<file path="src/rtl/mm_nibble_accumulator_if.sv">
// Term/result handshake and external 4-bit adder hookup for mm_nibble_accumulator.
interface mm_nibble_accumulator_if #(
  parameter int WIDTH = 16
);
  logic             in_valid;
  logic             in_ready;
  logic [WIDTH-1:0] in_data;
  logic             in_last;
  logic             out_valid;
  logic             out_ready;
  logic [WIDTH-1:0] sum;
  logic             overflow;
  logic             busy;
  logic [3:0]       adder_a;
  logic [3:0]       adder_b;
  logic             adder_cin;
  logic [3:0]       adder_s;
  logic             adder_cout;

  modport slave (
    input  in_valid, in_data, in_last, out_ready, adder_s, adder_cout,
    output in_ready, out_valid, sum, overflow, busy, adder_a, adder_b, adder_cin
  );

  modport master (
    output in_valid, in_data, in_last, out_ready, adder_s, adder_cout,
    input  in_ready, out_valid, sum, overflow, busy, adder_a, adder_b, adder_cin
  );
endinterface

</file>
<file path="src/rtl/mm_nibble_accumulator.sv">
// Dot-product accumulator that adds WIDTH-bit terms one nibble per cycle
// through a shared external 4-bit adder, with a registered carry chain.
module mm_nibble_accumulator #(
  parameter int WIDTH = 16
) (
  input  logic                        clk,
  input  logic                        rst,
  mm_nibble_accumulator_if.slave      bus
);
  localparam int NIB = WIDTH / 4;
  localparam int KW  = (NIB > 1) ? $clog2(NIB) : 1;

  typedef enum logic [1:0] {IDLE, ADD, DONE} state_t;

  state_t           state;
  logic [WIDTH-1:0] acc;
  logic [WIDTH-1:0] term;
  logic [KW-1:0]    k;
  logic [KW-1:0]    k_next;
  logic             last_r;
  logic             overflow_r;
  logic             in_ready_r;
  logic             out_valid_r;
  logic             busy_r;
  logic [3:0]       adder_a_r;
  logic [3:0]       adder_b_r;
  logic             carry;
  logic [3:0]       acc_nib_next;
  logic [3:0]       term_nib_next;

  // Operands are registered one cycle ahead: the next nibble of acc is
  // untouched by the current add, so it can be loaded alongside the write-back.
  always_comb begin
    k_next        = k + 1'b1;
    acc_nib_next  = acc[4*k_next +: 4];
    term_nib_next = term[4*k_next +: 4];
  end

  always_ff @(posedge clk) begin
    if (rst) begin
      state       <= IDLE;
      acc         <= '0;
      term        <= '0;
      k           <= '0;
      last_r      <= 1'b0;
      overflow_r  <= 1'b0;
      in_ready_r  <= 1'b1;
      out_valid_r <= 1'b0;
      busy_r      <= 1'b0;
      adder_a_r   <= '0;
      adder_b_r   <= '0;
      carry       <= 1'b0;
    end else begin
      case (state)
        IDLE: begin
          if (bus.in_valid) begin
            term       <= bus.in_data;
            last_r     <= bus.in_last;
            k          <= '0;
            carry      <= 1'b0;
            adder_a_r  <= acc[3:0];
            adder_b_r  <= bus.in_data[3:0];
            in_ready_r <= 1'b0;
            busy_r     <= 1'b1;
            state      <= ADD;
          end
        end

        ADD: begin
          acc[4*k +: 4] <= bus.adder_s;
          if (k == KW'(NIB - 1)) begin
            if (bus.adder_cout)
              overflow_r <= 1'b1;
            k         <= '0;
            carry     <= 1'b0;
            adder_a_r <= '0;
            adder_b_r <= '0;
            busy_r    <= 1'b0;
            if (last_r) begin
              out_valid_r <= 1'b1;
              state       <= DONE;
            end else begin
              in_ready_r <= 1'b1;
              state      <= IDLE;
            end
          end else begin
            k         <= k_next;
            carry     <= bus.adder_cout;
            adder_a_r <= acc_nib_next;
            adder_b_r <= term_nib_next;
          end
        end

        DONE: begin
          if (bus.out_ready) begin
            acc         <= '0;
            overflow_r  <= 1'b0;
            out_valid_r <= 1'b0;
            in_ready_r  <= 1'b1;
            state       <= IDLE;
          end
        end

        default: begin
          state       <= IDLE;
          in_ready_r  <= 1'b1;
          out_valid_r <= 1'b0;
          busy_r      <= 1'b0;
        end
      endcase
    end
  end

  assign bus.in_ready  = in_ready_r;
  assign bus.out_valid = out_valid_r;
  assign bus.busy      = busy_r;
  assign bus.sum       = acc;
  assign bus.overflow  = overflow_r;
  assign bus.adder_a   = adder_a_r;
  assign bus.adder_b   = adder_b_r;
  assign bus.adder_cin = carry;
endmodule

</file>
<file path="src/flat_wrapper.sv">
// flat-port wrapper written by rule: the top's interface ports become plain ports
module mm_nibble_accumulator_flat 
#(
  parameter int WIDTH = 16
)
  (clk, rst, bus_in_valid, bus_in_data, bus_in_last, bus_out_ready, bus_adder_s, bus_adder_cout, bus_in_ready, bus_out_valid, bus_sum, bus_overflow, bus_busy, bus_adder_a, bus_adder_b, bus_adder_cin);
  mm_nibble_accumulator_if #(.WIDTH(WIDTH)) bus_i ();
  input  logic clk;
  input  logic rst;
  input wire logic [$bits(bus_i.in_valid)-1:0] bus_in_valid;
  input wire logic [$bits(bus_i.in_data)-1:0] bus_in_data;
  input wire logic [$bits(bus_i.in_last)-1:0] bus_in_last;
  input wire logic [$bits(bus_i.out_ready)-1:0] bus_out_ready;
  input wire logic [$bits(bus_i.adder_s)-1:0] bus_adder_s;
  input wire logic [$bits(bus_i.adder_cout)-1:0] bus_adder_cout;
  output wire logic [$bits(bus_i.in_ready)-1:0] bus_in_ready;
  output wire logic [$bits(bus_i.out_valid)-1:0] bus_out_valid;
  output wire logic [$bits(bus_i.sum)-1:0] bus_sum;
  output wire logic [$bits(bus_i.overflow)-1:0] bus_overflow;
  output wire logic [$bits(bus_i.busy)-1:0] bus_busy;
  output wire logic [$bits(bus_i.adder_a)-1:0] bus_adder_a;
  output wire logic [$bits(bus_i.adder_b)-1:0] bus_adder_b;
  output wire logic [$bits(bus_i.adder_cin)-1:0] bus_adder_cin;
  assign bus_i.in_valid = bus_in_valid;
  assign bus_i.in_data = bus_in_data;
  assign bus_i.in_last = bus_in_last;
  assign bus_i.out_ready = bus_out_ready;
  assign bus_i.adder_s = bus_adder_s;
  assign bus_i.adder_cout = bus_adder_cout;
  assign bus_in_ready = bus_i.in_ready;
  assign bus_out_valid = bus_i.out_valid;
  assign bus_sum = bus_i.sum;
  assign bus_overflow = bus_i.overflow;
  assign bus_busy = bus_i.busy;
  assign bus_adder_a = bus_i.adder_a;
  assign bus_adder_b = bus_i.adder_b;
  assign bus_adder_cin = bus_i.adder_cin;
  mm_nibble_accumulator #(.WIDTH(WIDTH)) u_core (.clk(clk), .rst(rst), .bus(bus_i));
endmodule
</file>
<file path="config.mk">
export PLATFORM = asap7
export DESIGN_NAME = mm_nibble_accumulator_flat
export DESIGN_NICKNAME = d
export VERILOG_FILES = /design/src/rtl/mm_nibble_accumulator_if.sv /design/src/rtl/mm_nibble_accumulator.sv /design/src/flat_wrapper.sv
export SDC_FILE = /design/constraint.sdc
export NUM_CORES = 1
export LEC_CHECK = 0
export BUFFER_PORTS_ARGS = -buffer_cell BUFx2_ASAP7_75t_R
export CORE_UTILIZATION = 50
export CORNER = BC
export DETAILED_ROUTE_END_ITERATION = 16
export GPL_TIMING_DRIVEN = 0
export PLACE_DENSITY = 0.77
export SETUP_SLACK_MARGIN = 5.0
export SKIP_CTS_REPAIR_TIMING = 1
export SLEW_MARGIN = 10
export SYNTH_ARGS = -nofsm -noshare
export SYNTH_HDL_FRONTEND = slang
export SYNTH_SLANG_ARGS = --single-unit
</file>
<file path="constraint.sdc">
# times in ps, capacitances in fF
create_clock -name clk -period 326 [get_ports clk]
set_input_delay 32.6 -clock clk [delete_from_list [all_inputs] [get_ports clk]]
set_output_delay 32.6 -clock clk [all_outputs]
set_load 0.5 [all_outputs]
</file>
==> results of run 1 <==
==> power breakdown <==
group	switching [W]	internal [W]	leakage (nW)	total, W
registers	0.00000971	0.000229	7.46	0.000239
clock network	0.0000647	0.0000287	0.304	0.0000934
logic	0.0000503	0.0000524	15.8	0.000103
==> cell usage after synthesis (2+ instances only) <==
cell type / n
AOI211x1: 2
INVx1: 31
BUFx6f: 6
OA211x2: 21
AND2x2: 5
AO21x1: 15
NAND2x1: 34
OR4x1: 2
DFFHQNx1: 46
OA21x2: 4
AND4x1: 5
INVx3: 2
BUFx3: 3
NOR2x1: 4
AND3x1: 2
OR3x1: 20
OAI21x1: 5
AOI21x1: 16
AOI221x1: 7
AO32x1: 5
BUFx2: 11
==> cell families (layout without fill, tap and decap cells) <==
family,count (synthesis),after routing,share of synthesized area [%]
buffers and inverters,58,117,12.2
DFF,46,46,39.9
AOI/OAI and AO/OA,77,77,27.8
and+or+nand+nor,75,75,20.1
==> layer usage <==
layer  wire length, microns  up-vias  global-route usage, %
M1                        -      991                      -
M2                      250     1310                   19.1
M3                      302      203                   15.7
M4                       79       43                   2.96
M5                       38        0                   3.17
M6                        0        0                      0
M7                        0        -                      0
==> critical path, cell delays in order, from the launching register on <==
cell      delay (ps)
DFFHQNx1          48
BUFx4f            24
OR4x1             44
OA211x2           31
AOI221x1          12
==> per-stage QoR <==
step	instances	cell area (sq um)	hold slack, ps	power, W	setup WS [ps]
5_1_grt	375	39.7	7.24	0.000448	150
3_3_place_gp	368	39.2	35.1	0.000349	162
6_report	375	39.7	10.5	0.000435	153
2_1_floorplan	256	33.6	34.1	0.000326	169
3_5_place_dp	368	39.2	36.7	0.000350	160
4_1_cts	375	39.7	9.81	0.000436	154
==> cell usage in the layout (no fill, tap or decap), types with 5 or more instances in the layout <==
| master | Yosys | final |
|---|---|---|
| BUFx6f | 6 | 6 |
| AOI21x1 | 16 | 16 |
| AO32x1 | 5 | 5 |
| AOI221x1 | 7 | 7 |
| OR3x1 | 20 | 20 |
| AO21x1 | 15 | 15 |
| OAI21x1 | 5 | 5 |
| DFFHQNx1 | 46 | 46 |
| AND4x1 | 5 | 5 |
| BUFx2 | 11 | 70 |
| NAND2x1 | 34 | 34 |
| OA211x2 | 21 | 21 |
| AND2x2 | 5 | 5 |
| INVx1 | 31 | 31 |
==> registers in the layout, indices dropped and copies added (netlist names) <==
name and cells:
u_core.last_r 1, u_core.bus.out_valid 1, u_core.term 12, u_core.bus.adder_cin 1, u_core.bus.busy 1, u_core.bus.adder_b 4
u_core.bus.in_ready 1, u_core.k 2, u_core.bus.overflow 1, u_core.bus.sum 16, u_core.state 2, u_core.bus.adder_a 4
==> final cells by class <==
type	instances	share of cell area (%)
inverters	36	4.48
clock buffers	7	1.29
flip-flops and latches	46	33.8
repair buffers	52	9.55
well taps	60	4.41
multi-input cells	152	40.6
plain buffers	22	5.84
==> how the worst min path moves through the flow <==
stage	start	to	slack [ps]
after detailed placement	u_core.bus.in_ready	u_core.bus.in_ready	37
after global placement	u_core.bus.in_ready	u_core.bus.in_ready	35
after global routing	bus_in_data[14]	u_core.term[14]	7
after CTS	bus_in_data[14]	u_core.term[14]	10
after floorplan	u_core.bus.in_ready	u_core.bus.in_ready	34
final	bus_in_data[14]	u_core.term[14]	11
==> results.cfg, run 1 <==
[worst_setup_path]
rr_worst_depth = 4
end_kind = flip-flop
path_class = reg2reg
r2r_setup_slack_ps = 153
r2r-end = u_core.bus.adder_a[3]
cp_data_required_time_ps = 354
startpoint_type = flip-flop
crit_path_start = u_core.state[0]
crit_arrival_ps = 202
r2r-start = u_core.state[0]
crit_path_end = u_core.bus.adder_a[3]
crit_fanout = 10

[timing]
maxSlewViolCount = 0
finalSetupTns_ps = 0
fin_crit_sh_pct = 53.1
period_needed_ps = 173
hold_viol = 0
max_freq_mhz = 5780
max_slew.worst_pin.slew_ps = 48.6
finClkSkew_ps = 3.42
rsz0062_at_grt = false
finalSetupViolations = 0
max_slew_margin_pct = 84.8

[drt]
num_vias = 2547
viasPerCell = 6.79
drt_wl_total_microns = 671
wl_per_cell_microns = 1.79
antenna_left = 0
dr.pass1.iters = 4
drc = 0
drtIter0Drc = 53

[synthesis]
synth_area_sq_um = 33.6
yosys.area.top_type = DFFHQNx1
synth_flop_cell = DFFHQNx1
yosys-top-cells-area = DFFHQNx1, NAND2x1, OA211x2
yosys_warnings = 1
syn_nets = 282
ys_seq_area_share_pct = 39.9
yosysTopAreaCellShare_pct = 39.9
synthDistinctLibCells = 31
syn_inst = 256
synthArstFlopShare_pct = 0
synth-seq-cells = 46
syn_avg_cell_area_sq_um = 0.131

[clock_tree]
htree_levels = 2
numCtsBuffers = 5
cts.sinks = 46
clockBufferDepth = 2
cts_tree = built
clk_latency_ps = 40
clk_pin_slew_ps = 28
cts_root_buffer = BUFx2

[worst_hold_path]
whs_path_depth = 2
hp-class = in2reg

[global_route]
grt_pass1_vias = 2424
grt_remaining_overflow = 0
grt_usage_pct = 8.33
grt_pass1_wl_microns = 1090
grt_start_max_net_pins = 13

[layout]
seqCellArea_sq_um = 13.4
multi_input_area_sq_um = 16.1
fin_util_pct = 60.1
diodes = 0
syn_to_final_growth_pct = 18.0
drive_gt1_share_pct = 37.8
fillers = 395
num-nets-final = 341

[pwr]
powerDensity_mw_per_mm2 = 11000
p_leak_nw = 23.6
max-vdd-ir-drop_mv = 3.05

[placed_design]
post-dp-hpwl_microns = 504
gp_congestion = 0.530
portBuffers = 52

[floorplanning]
core_sq_um = 66.0
ioPinCount = 55
die_x_microns = 10.2
start_util_pct = 50.9
die_area_sq_um = 104
die_height_microns = 10.2
std_cell_rows = 30

[flow_run]
maxCapViolations = 0

[run_status]
status = completed
(Power assumes the default switching activity.)
==> inputs of run 2 (changes only) <==
==> constraint.sdc (replaced) <==
# times in ps, capacitances in fF
create_clock -name clk -period 169 [get_ports clk]
set_input_delay 16.9 -clock clk [delete_from_list [all_inputs] [get_ports clk]]
set_output_delay 16.9 -clock clk [all_outputs]
set_load 0.5 [all_outputs]
==> results.cfg, run 2 (synthesis results as in run 1) <==
[drt]
m2_length_microns = 249
drc = 0
wl_per_cell_microns = 1.69
drtIter0Drc = 58
drt_wl_total_microns = 681
route.m4.wl_microns = 78
wl_m3_microns = 315
dr.pass1.iters = 3
num_vias = 2588
antenna_left = 0
viasPerCell = 6.42

[global_route]
grt_start_max_net_pins = 13
grt_pass1_vias = 2424
grt_remaining_overflow = 0
grt_usage_pct = 8.33
grt_pass1_wl_microns = 1090

[worst_setup_path]
path_class = reg2reg
r2r-end = u_core.bus.adder_a[0]
r2r-start = u_core.state[1]
cpMostUsedCell = BUFx6f
crit_slowest_cell = DFFHQNx1
end_kind = flip-flop
cp_data_required_time_ps = 201
startpoint_type = flip-flop
cpPeakStageDelay_ps = 42
path_cells = BUFx6f, BUFx6f, AND4x1, BUFx3, AO32x1, OA21x2
crit_arrival_ps = 193
r2r_setup_slack_ps = 8
rr_worst_depth = 6
crit_fanout = 9

[timing]
max_slew_margin_pct = 85.0
max_slew.worst_pin.slew_ps = 48.1
max_freq_mhz = 6220
finalSetupViolations = 0
fin_crit_sh_pct = 95.2
finClkSkew_ps = 3.18
maxSlewViolCount = 0
hold_viol = 0
rsz0062_at_grt = true
period_needed_ps = 161
worst_slack_ps = 8.14

[layout]
multi_input_area_sq_um = 16.2
diodes = 0
final_cell_mix = BUFx2, DFFHQNx1, NAND2x1
final_common_cell = BUFx2
fillers = 380
syn_to_final_growth_pct = 25.1
largest_reg_flops = 16
seqCellArea_sq_um = 13.4
drive_gt1_share_pct = 43.7
num-nets-final = 369
stdcell_area_sq_um = 42.1

[worst_hold_path]
whs_path_depth = 3
hold_start = rst
hp-class = in2reg
hold_end = u_core.bus.adder_a[2]

[floorplanning]
core_sq_um = 66.0
die_x_microns = 10.2
start_util_pct = 50.9
std_cell_rows = 30
die_height_microns = 10.2
die_area_sq_um = 104
ioPinCount = 55

[pwr]
max-vdd-ir-drop_mv = 5.91
p_leak_nw = 25.8
powerDensity_mw_per_mm2 = 20500

[placed_design]
dp_slack_ps = 3.28
portBuffers = 52
place_area_sq_um = 39.2
gp_congestion = 0.530
post-dp-hpwl_microns = 504

[flow_run]
maxCapViolations = 0

[clock_tree]
htree_levels = 2
clk_pin_slew_ps = 29
cts_tree = built
clk_latency_ps = 40
cts_root_buffer = BUFx2
numCtsBuffers = 5
clockBufferDepth = 2
cts.sinks = 46

[run_status]
status = completed
[run 2: changes by cell type in the layout (fill, tap and decap cells not counted), sizes merged]
cell	delta
BUF	+28
[run 2: worst max path at each step]
stage                          startpoint               endpoint  slack (ps)  cells after the start
after floorplan           u_core.state[0]        u_core.state[1]          12                      5
after global placement    u_core.state[0]     u_core.bus.sum[11]           5                      5
after detailed placement  u_core.state[0]  u_core.bus.adder_b[0]           3                      4
after CTS                 u_core.state[0]  u_core.bus.adder_a[3]          -3                      4
after global routing          u_core.k[0]  u_core.bus.adder_a[3]           4                      5
final                     u_core.state[1]  u_core.bus.adder_a[0]           8                      6
[run 2: per-layer routing]
metal	up-vias	global-route usage [%]	part of all wire, %
M7	-	0	0
M6	0	0	0
M5	0	3.17	5.6
M4	40	2.96	11
M3	148	15.7	46
M2	1353	19.1	37
M1	1047	-	-
[run 2: stage by stage]
stage	total power, W	cells	hold WS (ps)	setup TNS [ps]	utilization [%]
after global placement	0.000674	368	35.1	0	59.3
after floorplan	0.000629	256	22.0	0	-
after detailed placement	0.000675	368	36.7	0	59.3
after CTS	0.000841	375	-5.89	-10.8	60.1
final	0.000861	403	6.75	0	63.7
after global routing	0.000886	403	3.88	0	63.7
[run 2: final cells by class]
class	instances	area share, %
plain buffers	22	5.68
clock buffers	7	1.21
inverters	36	4.23
multi-input cells	152	38.4
flip-flops and latches	46	31.9
well taps	60	4.16
repair buffers	80	14.4
[run 2: report_power, final]
group | switching [W] | total [W] | leakage [nW] | internal [W]
clock | 0.000125 | 0.000181 | 0.304 | 0.0000553
sequential | 0.0000188 | 0.000461 | 7.46 | 0.000443
combinational | 0.000101 | 0.000219 | 18.0 | 0.000118
total | 0.000245 | 0.000861 | 25.8 | 0.000616
[run 2: worst max-delay path: cells and delay by family (launching register included)]
| family | cells | cell delay (ps) |
|---|---|---|
| AND/OR/NAND/NOR | 1 | 21 |
| flip-flops | 1 | 42 |
| buffers and inverters | 3 | 49 |
| AO/OA/AOI/OAI | 2 | 38 |
==> inputs of run 3 (changes only) <==
--- a/config.mk
+++ b/config.mk
@@ -13,7 +13,7 @@
 export PLACE_DENSITY = 0.77
 export SETUP_SLACK_MARGIN = 5.0
 export SKIP_CTS_REPAIR_TIMING = 1
-export SLEW_MARGIN = 10
+export SLEW_MARGIN = 20
 export SYNTH_ARGS = -nofsm -noshare
 export SYNTH_HDL_FRONTEND = slang
 export SYNTH_SLANG_ARGS = --single-unit
==> constraint.sdc (replaced) <==
# times in ps, capacitances in fF
create_clock -name clk -period 169 [get_ports clk]
set_input_delay 33.8 -clock clk [delete_from_list [all_inputs] [get_ports clk]]
set_output_delay 33.8 -clock clk [all_outputs]
set_load 0.5 [all_outputs]
==> results.cfg, run 3 (synthesis results as in run 1) <==
[global_route]
grt_usage_pct = 8.33
grt_pass1_vias = 2424
grt_pass1_wl_microns = 1090
grt_remaining_overflow = 0
grt_start_max_net_pins = 13

[placed_design]
post-dp-hpwl_microns = 504
placed_cells = 368
portBuffers = 52
gp_congestion = 0.530
dp_slack_ps = 3.28

[clock_tree]
cts_root_buffer = BUFx2
clk_latency_ps = 40
cts.sinks = 46
numCtsBuffers = 5
clk_pin_slew_ps = 29
cts_tree = built
clockBufferDepth = 2
htree_levels = 2

[pwr]
max-vdd-ir-drop_mv = 5.92
p_leak_nw = 25.0
powerDensity_mw_per_mm2 = 20900
p_total_w = 0.000852

[timing]
worst_slack_ps = 7.84
whs_ps = 11.4
max_slew_margin_pct = 84.9
maxSlewViolCount = 0
max_slew.worst_pin.slew_ps = 48.2
max_freq_mhz = 6200
fin_crit_sh_pct = 95.4
finClkSkew_ps = 3.86
finalSetupViolations = 0
finalSetupTns_ps = 0
hold_viol = 0
rsz0062_at_grt = true
period_needed_ps = 161

[worst_setup_path]
end_kind = flip-flop
r2r_setup_slack_ps = 8
cpMostUsedCell = BUFx6f
startpoint_type = flip-flop
rr_worst_depth = 6
cp_top_family = buffers and inverters
cp_data_required_time_ps = 201
cpPeakStageDelay_ps = 42
crit_slowest_cell = DFFHQNx1
crit_arrival_ps = 194
crit_buf_inv = 3
path_class = reg2reg
path_cells = BUFx6f, BUFx6f, AND4x1, BUFx3, AO32x1, OA21x2
crit_fanout = 9
crit_cells = 6

[layout]
num-nets-final = 350
diodes = 0
final_cell_mix = BUFx2, DFFHQNx1, NAND2x1
drive_gt1_share_pct = 40.4
largest_reg_flops = 16
layout.cells.non_filler = 384
syn_to_final_growth_pct = 21.0
final_common_cell = BUFx2

[worst_hold_path]
hp-class = in2reg
whs_path_depth = 2

[floorplanning]
ioPinCount = 55
die_area_sq_um = 104
die_x_microns = 10.2
core_sq_um = 66.0
std_cell_rows = 30
die_height_microns = 10.2
start_util_pct = 50.9

[drt]
wl_per_cell_microns = 1.76
drt_wl_total_microns = 674
m2_length_microns = 249
drc = 0
wl_m3_microns = 315
num_vias = 2528
route.m4.wl_microns = 72
drtIter0Drc = 70
antenna_left = 0
viasPerCell = 6.58
dr.pass1.iters = 4

[run_status]
status = completed

[flow_run]
maxCapViolations = 0
[run 3: per-stage QoR]
step / utilization (%) / instance area (sq um)
detailed placement: 59.3 / 39.2
CTS: 60.1 / 39.7
floorplan: - / 33.6
finish: 61.6 / 40.7
global placement: 59.3 / 39.2
global route: 61.6 / 40.7
[run 3: power breakdown]
part / switching (W) / internal, W / leakage [nW] / total, W
sequential: 0.0000189 / 0.000443 / 7.46 / 0.000461
clock: 0.000125 / 0.0000553 / 0.304 / 0.000180
combinational: 0.0000992 / 0.000111 / 17.2 / 0.000210
[run 3: area by class of cell]
cell class | instances | area [sq um]
buffer | 22 | 2.39
clock buffer | 7 | 0.510
fill | 387 | 25.3
inverter | 36 | 1.78
multi-input combinational | 152 | 16.2
sequential | 46 | 13.4
tap | 60 | 1.75
timing repair buffer | 61 | 4.69
[run 3: worst paths after layout]
kind	startpoint	end
setup / recovery	u_core.state[1]	u_core.bus.adder_a[0]
setup reg to reg	u_core.state[1]	u_core.bus.adder_a[0]
hold reg to reg	u_core.bus.in_ready	u_core.bus.in_ready
hold / removal	bus_in_data[4]	u_core.term[4]
[run 3: layer usage]
layer	GRT usage (%)	share of wire [%]	up-vias
M5	3.17	5.6	0
M3	15.7	47	144
M7	0	0	-
M4	2.96	11	41
M2	19.1	37	1334
M6	0	0	0
M1	-	-	1009
[run 3: worst register-to-register path: stages (launching register included)]
cell and delay [ps]:
DFFHQNx1 42, BUFx6f 16, BUFx6f 14, AND4x1 22, BUFx3 20, AO32x1 25
OA21x2 16
